### src/rtl/systolic_pkg.sv
// Shared definitions for the output-stationary systolic tile: controller states
// and the width helpers used by the top-level parameter defaults.
package systolic_pkg;

   typedef enum logic [2:0] {
      IDLE  = 3'd0,
      LOAD  = 3'd1,
      FLUSH = 3'd2,
      DRAIN = 3'd3,
      DONE  = 3'd4
   } state_t;

   function automatic int acc_w_default(input int d_w, input int k);
      return 2 * d_w + $clog2(k);
   endfunction

   function automatic int col_w(input int cols);
      return (cols > 1) ? $clog2(cols) : 1;
   endfunction

endpackage

### src/rtl/pe_os_mac.sv
// Output-stationary MAC cell: registers a/b for forwarding right/down and
// accumulates their product in place while the array advances.
module pe_os_mac #(
   parameter int D_W   = 8,
   parameter int ACC_W = 19
) (
   input  logic             clk,
   input  logic             rst,
   input  logic             clear,
   input  logic             advance,
   input  logic             signed_mode,
   input  logic [D_W-1:0]   a,
   input  logic [D_W-1:0]   b,
   output logic [D_W-1:0]   a_fwd,
   output logic [D_W-1:0]   b_fwd,
   output logic [ACC_W-1:0] acc
);

   logic [ACC_W-1:0] a_ext;
   logic [ACC_W-1:0] b_ext;
   logic [ACC_W-1:0] prod;

   // Modular product of the extended operands equals the signed product mod 2^ACC_W.
   assign a_ext = signed_mode ? {{(ACC_W-D_W){a[D_W-1]}}, a} : {{(ACC_W-D_W){1'b0}}, a};
   assign b_ext = signed_mode ? {{(ACC_W-D_W){b[D_W-1]}}, b} : {{(ACC_W-D_W){1'b0}}, b};
   assign prod  = a_ext * b_ext;

   always_ff @(posedge clk) begin
      if (rst || clear) begin
         a_fwd <= '0;
         b_fwd <= '0;
         acc   <= '0;
      end else if (advance) begin
         a_fwd <= a;
         b_fwd <= b;
         acc   <= acc + prod;
      end
   end

endmodule

### src/rtl/systolic_os_tile.sv
// ROWS x COLS output-stationary systolic tile: skewed operand feed, zero flush,
// then results drained one column per cycle, last column first.
//
// state | meaning
// IDLE  | waiting for start; accumulators hold last tile
// LOAD  | accepting K operand beats (in_ready=1)
// FLUSH | injecting zeros until the last PE has seen beat K-1
// DRAIN | presenting column out_col, COLS-1 down to 0
// DONE  | one-cycle done pulse
module systolic_os_tile import systolic_pkg::*; #(
   parameter int D_W   = 8,
   parameter int ROWS  = 3,
   parameter int COLS  = 3,
   parameter int K     = 6,
   parameter int ACC_W = acc_w_default(D_W, K)
) (
   input  logic                        clk,
   input  logic                        rst,
   input  logic                        start,
   input  logic                        signed_mode,
   input  logic                        in_valid,
   output logic                        in_ready,
   input  logic [ROWS-1:0][D_W-1:0]    a_in,
   input  logic [COLS-1:0][D_W-1:0]    b_in,
   output logic [ROWS-1:0][ACC_W-1:0]  out_data,
   output logic                        out_valid,
   output logic [col_w(COLS)-1:0]      out_col,
   output logic                        busy,
   output logic                        done
);

   localparam int OCW     = col_w(COLS);
   localparam int FLUSH_N = ROWS + COLS - 2;
   localparam int CM1     = (K - 1 > COLS - 1) ? K - 1 : COLS - 1;
   localparam int CNT_MAX = (FLUSH_N - 1 > CM1) ? FLUSH_N - 1 : CM1;
   localparam int CNT_W   = (CNT_MAX > 0) ? $clog2(CNT_MAX + 1) : 1;

   state_t           state;
   logic [CNT_W-1:0] cnt;
   logic             mode;
   logic             clear;
   logic             advance;

   logic [ROWS-1:0][D_W-1:0] a_feed;
   logic [COLS-1:0][D_W-1:0] b_feed;

   logic [D_W-1:0]   a_h    [ROWS][COLS+1];
   logic [D_W-1:0]   b_v    [ROWS+1][COLS];
   logic [ACC_W-1:0] acc_h  [ROWS][COLS];

   assign clear   = (state == IDLE) && start;
   assign advance = ((state == LOAD) && in_valid) || (state == FLUSH);
   assign a_feed  = (state == LOAD) ? a_in : '0;
   assign b_feed  = (state == LOAD) ? b_in : '0;

   // One down-counter serves beat, flush and drain phases; each phase reloads it.
   always_ff @(posedge clk) begin
      if (rst) begin
         state <= IDLE;
         cnt   <= '0;
         mode  <= 1'b0;
      end else begin
         case (state)
            IDLE: if (start) begin
               state <= LOAD;
               cnt   <= CNT_W'(K - 1);
               mode  <= signed_mode;
            end
            LOAD: if (in_valid) begin
               if (cnt == '0) begin
                  if (FLUSH_N == 0) begin
                     state <= DRAIN;
                     cnt   <= CNT_W'(COLS - 1);
                  end else begin
                     state <= FLUSH;
                     cnt   <= CNT_W'(FLUSH_N - 1);
                  end
               end else begin
                  cnt <= cnt - CNT_W'(1);
               end
            end
            FLUSH: begin
               if (cnt == '0) begin
                  state <= DRAIN;
                  cnt   <= CNT_W'(COLS - 1);
               end else begin
                  cnt <= cnt - CNT_W'(1);
               end
            end
            DRAIN: begin
               if (cnt == '0) state <= DONE;
               else           cnt   <= cnt - CNT_W'(1);
            end
            DONE:    state <= IDLE;
            default: state <= IDLE;
         endcase
      end
   end

   for (genvar r = 0; r < ROWS; r++) begin : g_row_skew
      if (r == 0) begin : g_direct
         assign a_h[0][0] = a_feed[0];
      end else begin : g_dly
         logic [D_W-1:0] sr [r];
         always_ff @(posedge clk) begin
            if (rst || clear) begin
               for (int i = 0; i < r; i++) sr[i] <= '0;
            end else if (advance) begin
               sr[0] <= a_feed[r];
               for (int i = 1; i < r; i++) sr[i] <= sr[i-1];
            end
         end
         assign a_h[r][0] = sr[r-1];
      end
   end

   for (genvar c = 0; c < COLS; c++) begin : g_col_skew
      if (c == 0) begin : g_direct
         assign b_v[0][0] = b_feed[0];
      end else begin : g_dly
         logic [D_W-1:0] sr [c];
         always_ff @(posedge clk) begin
            if (rst || clear) begin
               for (int i = 0; i < c; i++) sr[i] <= '0;
            end else if (advance) begin
               sr[0] <= b_feed[c];
               for (int i = 1; i < c; i++) sr[i] <= sr[i-1];
            end
         end
         assign b_v[0][c] = sr[c-1];
      end
   end

   for (genvar r = 0; r < ROWS; r++) begin : g_pe_row
      for (genvar c = 0; c < COLS; c++) begin : g_pe_col
         pe_os_mac #(.D_W(D_W), .ACC_W(ACC_W)) u_pe (
            .clk         (clk),
            .rst         (rst),
            .clear       (clear),
            .advance     (advance),
            .signed_mode (mode),
            .a           (a_h[r][c]),
            .b           (b_v[r][c]),
            .a_fwd       (a_h[r][c+1]),
            .b_fwd       (b_v[r+1][c]),
            .acc         (acc_h[r][c])
         );
      end
   end

   assign in_ready  = (state == LOAD);
   assign out_valid = (state == DRAIN);
   assign busy      = (state != IDLE);
   assign done      = (state == DONE);
   assign out_col   = (state == DRAIN) ? cnt[OCW-1:0] : '0;

   always_comb begin
      out_data = '0;
      if (state == DRAIN) begin
         for (int r = 0; r < ROWS; r++) out_data[r] = acc_h[r][out_col];
      end
   end

endmodule

### config.mk
export PLATFORM = asap7
export DESIGN_NAME = systolic_os_tile
export DESIGN_NICKNAME = d
export VERILOG_FILES = /design/src/rtl/systolic_pkg.sv /design/src/rtl/pe_os_mac.sv /design/src/rtl/systolic_os_tile.sv
export SDC_FILE = /design/constraint.sdc
export NUM_CORES = 2
export LEC_CHECK = 0
export ABC_AREA = 1
export BUFFER_PORTS_ARGS = -buffer_cell BUFx2_ASAP7_75t_R
export CAP_MARGIN = 25
export CORE_ASPECT_RATIO = 0.7
export CORE_MARGIN = 0.5
export CORE_UTILIZATION = 25
export CORNER = TC
export CTS_CLUSTER_DIAMETER = 5
export DETAILED_ROUTE_END_ITERATION = 8
export PLACE_DENSITY_LB_ADDON = 0.12
export SYNTH_ARGS = -nofsm -noshare
export SYNTH_HDL_FRONTEND = slang
export SYNTH_HIERARCHICAL = 1
export SYNTH_MINIMUM_KEEP_SIZE = 0
export SYNTH_SLANG_ARGS = --single-unit
### constraint.sdc
# times in ps, capacitances in fF
create_clock -name clk -period 1180 [get_ports clk]
set_clock_uncertainty 15 [all_clocks]
set_input_delay 59 -clock clk [delete_from_list [all_inputs] [get_ports clk]]
set_output_delay 59 -clock clk [all_outputs]
set_load 1 [all_outputs]
# --- Word level (Yosys, flattened, before mapping) ---
# Memory sizes are Yosys's and may differ from the RTL's.
# Cells that the tools add are included.
op_classes:
  multipliers: 9
  div_mod_pow: 0
  n_shift: 0
  muxes: 56
  n_addsub: 10
  magnitude_cmp: 1
  n_eq_ne: 10
  bitwise: 5
  n_reduce_logical: 13
op_table:
  columns: ["operator", "count"]
  rows:
  - ["$mux W19", 24]
  - ["$add A19 B19 Y19", 9]
  - ["$mul A19 B19 Y19", 9]
  - ["$bmux W19 S2", 3]
  - ["$mux W57", 1]
  - ["$mux W24", 2]
  - ["$mux W8", 6]
  - ["$mux W3", 10]
  - ["$pmux W3 S4", 2]
  - ["$reduce_or A8 Y1", 2]
  - ["$mux W1", 7]
  - ["$eq A3 B2 Y1 const B", 2]
  - ["$logic_not A3 Y1", 2]
  - ["$ne A2 B1 Y1 const B", 3]
  - ["$ne A2 B2 Y1 const B", 3]
  - ["$reduce_and A5 Y1", 1]
  - ["$or A1 B1 Y1", 4]
  - ["$reduce_and A4 Y1", 1]
  - ["$reduce_bool A4 Y1", 1]
  - ["$eq A3 B1 Y1 const B", 1]
  - ["$eq A3 B3 Y1 const B", 1]
  - ["$ge A3 B3 Y1 const B", 1]
  - ["$not A2 Y3", 1]
  - ["$reduce_bool A3 Y1", 1]
  - ["other kinds (5)", 7]
totals:
  mem_bits_rw: 48
  latchBits: 0
  in_bits: 53
  word_cells: 132
  regBits: 274
  n_memories: 4
  out_inout_bits: 63
  mem_bits_ro: 0
mem_list:
  columns: ["memory", "depth", "width", "rd", "rd_clocked_by_memory_dff", "write_ports", "line", "source"]
  rows:
  - ["g_col_skew[2].g_dly.sr", 2, 8, 2, 0, 2, "systolic_os_tile.sv:121", "logic [D_W-1:0] sr [c];"]
  - ["g_row_skew[2].g_dly.sr", 2, 8, 2, 0, 2, "systolic_os_tile.sv:104", "logic [D_W-1:0] sr [r];"]
  - ["g_col_skew[1].g_dly.sr", 1, 8, 1, 0, 1, "systolic_os_tile.sv:121", null]
  - ["g_row_skew[1].g_dly.sr", 1, 8, 1, 0, 1, "systolic_os_tile.sv:104", null]

# --- Depth between registers and ports, before layout ---
depth:
  word_depth: 8
  ltp_mapped: 36
  ltp_nobuf: 33

# --- Cells and area by module ---
# Netlist, hierarchy kept.
modules_own_cells:
  columns: ["module", "seq_area_each_um2", "cells_each", "n_inst", "area_each_um2"]
  rows:
  - ["pe_os_mac at g_pe_row[1].g_pe_col[2].u_pe ...", 10.206, 846, 4, 96.520]
  - ["pe_os_mac at g_pe_row[1].g_pe_col[0].u_pe ...", 10.206, 837, 2, 94.508]
  - ["pe_os_mac at g_pe_row[0].g_pe_col[1].u_pe", 10.206, 846, 1, 95.893]
  - ["pe_os_mac at g_pe_row[0].g_pe_col[2].u_pe", 10.206, 803, 1, 91.941]
  - ["pe_os_mac at g_pe_row[0].g_pe_col[0].u_pe", 10.206, 784, 1, 90.090]
  - ["systolic_os_tile", 16.038, 671, 1, 73.323]

# --- Worst setup path after synthesis ---
# Ideal clock, no wire load.
synth_path:
  path_type: "reg2reg"
  startpoint: "register state[2]"
  endpoint: "register g_pe_row[0].g_pe_col[0].u_pe.acc[18]"
  setup_slack_ps: 135.0
  stages_incl_launch_ff: 36
  t_required_ps: 1144.1
  period_less_slack_ps: 1045.0
  n_path_buf: 4
  arrival_time_ps: 1009.1
  setup_time_ps: 20.9
  cell_sequence: "DFFHQNx1 > BUFx6f > INVx2 > NOR2x1 > BUFx2 > BUFx2 > AND3x1 > BUFx2 > AND2x2 > NAND2x1 > FAx1 > INVx1 > FAx1 > INVx1 > NOR2x1 > OAI21x1 > NAND2x1 > INVx1 > FAx1 > INVx1 > FAx1 > XOR2x2 > XOR2x2 > XOR2x2 > XOR2x2 > INVx2 > AOI21x1 > OR2x2 > FAx1 > XNOR2x2 > NAND2x1 > OAI21x1 > NOR2x1 > AOI21x1 > XOR2x1 > AOI21x1"
synth_lines:
  columns: ["item", "line", "source"]
  rows:
  - ["start: declaration", "systolic_os_tile.sv:38", "state_t state;"]
  - ["start signal: assignment", "systolic_os_tile.sv:59", "state <= IDLE;"]
  - ["start signal: assignment", "systolic_os_tile.sv:65", "state <= LOAD;"]
  - ["start signal: assignment", "systolic_os_tile.sv:72", "state <= DRAIN;"]
  - ["end signal: assignment", "pe_os_mac.sv:36", "acc <= acc + prod;"]
  - ["end: declaration", "pe_os_mac.sv:16", "output logic [ACC_W-1:0] acc"]

==> run summary <==
outcome -> completed
nets -> 8821
die width -> 72.7 µm
Worst EP arrival -> 1121 ps
WL final -> 22.8 mm
WL/cell -> 2.63 µm
crit path time final -> 1041 ps
Slew @ Worst Pin -> 256 ps
P_leak -> 1040 nW
CP endpoint kind -> register
die height -> 51.2 µm
Sink Count -> 322
worst path required time -> 1260 ps
share of cells above drive strength 1 -> 36.3%
post-route core utilization -> 26.8%
Max VDD drop -> 1900 µV
GPL Wtd Cong -> 0.568
WL M3 -> 9.96 mm
Skew-Pair Late Insertion Delay -> 113 ps
Post-Syn Area -> 900 µm²
Final HPWL DP -> 19.2 mm
die area -> 3720 µm²
final period utilization -> 88.3%
first-pass GRT wire length -> 34.2 mm
GRT Util Overall -> 7.41%
Routed Antenna Nets -> 0
crit path launch -> state[2]
total power -> 3.39 mW
Remaining DRCs -> 0
Ys Warns -> 41
R2R Setup Slk -> 139 ps
Starting Density -> 25.2%
CTS tree -> done
final instance area -> 959 µm²
Crit Path Class -> register to register
Fmax -> 960 MHz
R2R Path Start -> state[2]
CTS Buf Count -> 77
Post-CTS Resized -> 0
Slew headroom -> 19.9%
number of DRC markers in iteration 0 -> 1051
vias post-DR -> 59900
Worst setup SP type -> register
Final Hold Fails -> 0
CTS max path bufs -> 3
Fin Setup TNS -> 0 ps
largest net degree at the start of global routing -> 70
Slew Limit Fails -> 0
Pwr Density -> 3540 nW/µm²
DP Area -> 901 µm²
htree depth -> 3
Via density -> 6.92
Final setup viols -> 0
Area growth syn-to-layout -> 6.50%
root buf cell -> BUFx16f
RSZ-0062 raised after global routing -> false
DP Cell Count -> 8350
M2 Wirelength -> 11.7 mm
I/O Pins -> 116
Pre-antenna DRT Iters -> 4
antenna cells -> 0
WL M4 -> 894 µm
Worst-path clk slew -> 11 ps
hold path start -> rst
std cell rows -> 185
Avg Cell Area, Syn -> 0.113 µm²
Worst path slowest cell -> FAx1
hold crit path type -> input pin to register
grt total ovfl -> 0
vias in the first global route -> 56400
CP peak stage delay -> 88 ps
Port Buffers -> 115
Placeable Area -> 3580 µm²
Post-Syn Nets -> 8751
max_cap viols -> 0
Cells after Synth -> 7969
fillers -> 16500
fin cells -> 8657
crit-path max FO -> 14
-- stage by stage --
stage / hold slack, ps / setup WS, ps
2_1_floorplan: 35.0 / 135
3_3_place_gp: 35.7 / 119
3_5_place_dp: 36.5 / 119
4_1_cts: 0.207 / 129
5_1_grt: 11.7 / 73.7
6_report: 16.3 / 139
-- registers in the layout, summed over array words and instances, names as in the netlist --
name                          count
cnt                               3
g_col_skew.g_dly.sr              24
g_pe_row.g_pe_col.u_pe/a_fwd     48
g_pe_row.g_pe_col.u_pe/acc      171
g_pe_row.g_pe_col.u_pe/b_fwd     48
g_row_skew.g_dly.sr              24
mode                              1
state                             3
-- where the power goes --
group / total, mW / switching, mW / internal [mW] / leakage, nW
registers: 0.525 / 0.0417 / 0.483 / 71.2
logic: 1.83 / 1.11 / 0.720 / 902
clock network: 1.04 / 0.249 / 0.789 / 70.3
-- path summary, 6_finish.rpt --
path	end	cells past startpoint
worst max register to register	g_pe_row[0].g_pe_col[0].u_pe/acc[18]	28
worst min-delay path	cnt[1]	2
worst max-delay path	g_pe_row[0].g_pe_col[0].u_pe/acc[18]	28
worst min register to register	g_col_skew[2].g_dly.sr[0][14]	1
-- area by class of cell --
type                       count  area [µm²]  share of cell area, %
multi-input combinational   5570         700                   73.0
sequential                   322        93.9                   9.79
inverter                    1727        76.8                   8.01
clock buffer                 112        40.9                   4.26
timing repair buffer         341        26.2                   2.74
tap                          557        16.2                   1.69
clock inverter                28        4.84                  0.505
-- placed cells by master (no fill, tap or decap), types with 248 or more instances in the layout --
cell type / instances
AND2x2: 668
AO21x1: 248
AOI21x1: 375
BUFx2: 288
DFFHQNx1: 321
FAx1: 729
INVx1: 1666
NAND2x1: 432
NOR2x1: 571
OA21x2: 518
OAI21x1: 344
XOR2x2: 849
-- timing repair --
action	4_1_cts	5_1_grt
hold endpoints to repair	43	0
setup buffers	0	0
setup endpoints to repair	0	0
hold buffers	167	0
-- metal layers --
metal  part of all wire [%]  up-vias  global-route usage, %
M7                        0        -                      0
M6                    0.013        0                      0
M5                      1.2        2                  0.690
M4                      3.9      221                   1.11
M3                       44     1693                   13.4
M2                       51    35200                   21.0
M1                        -    22800                      -
-- critical path, delay by kind of cell (launching register included) --
family | cells | cell delay (ps)
adders and majority gates | 5 | 289
xor gates and xnor gates | 7 | 259
and+or+nand+nor | 7 | 184
buffers and inverters | 5 | 131
DFF | 1 | 87
AOI/OAI and AO/OA | 4 | 59
(Power assumes the default switching activity.)
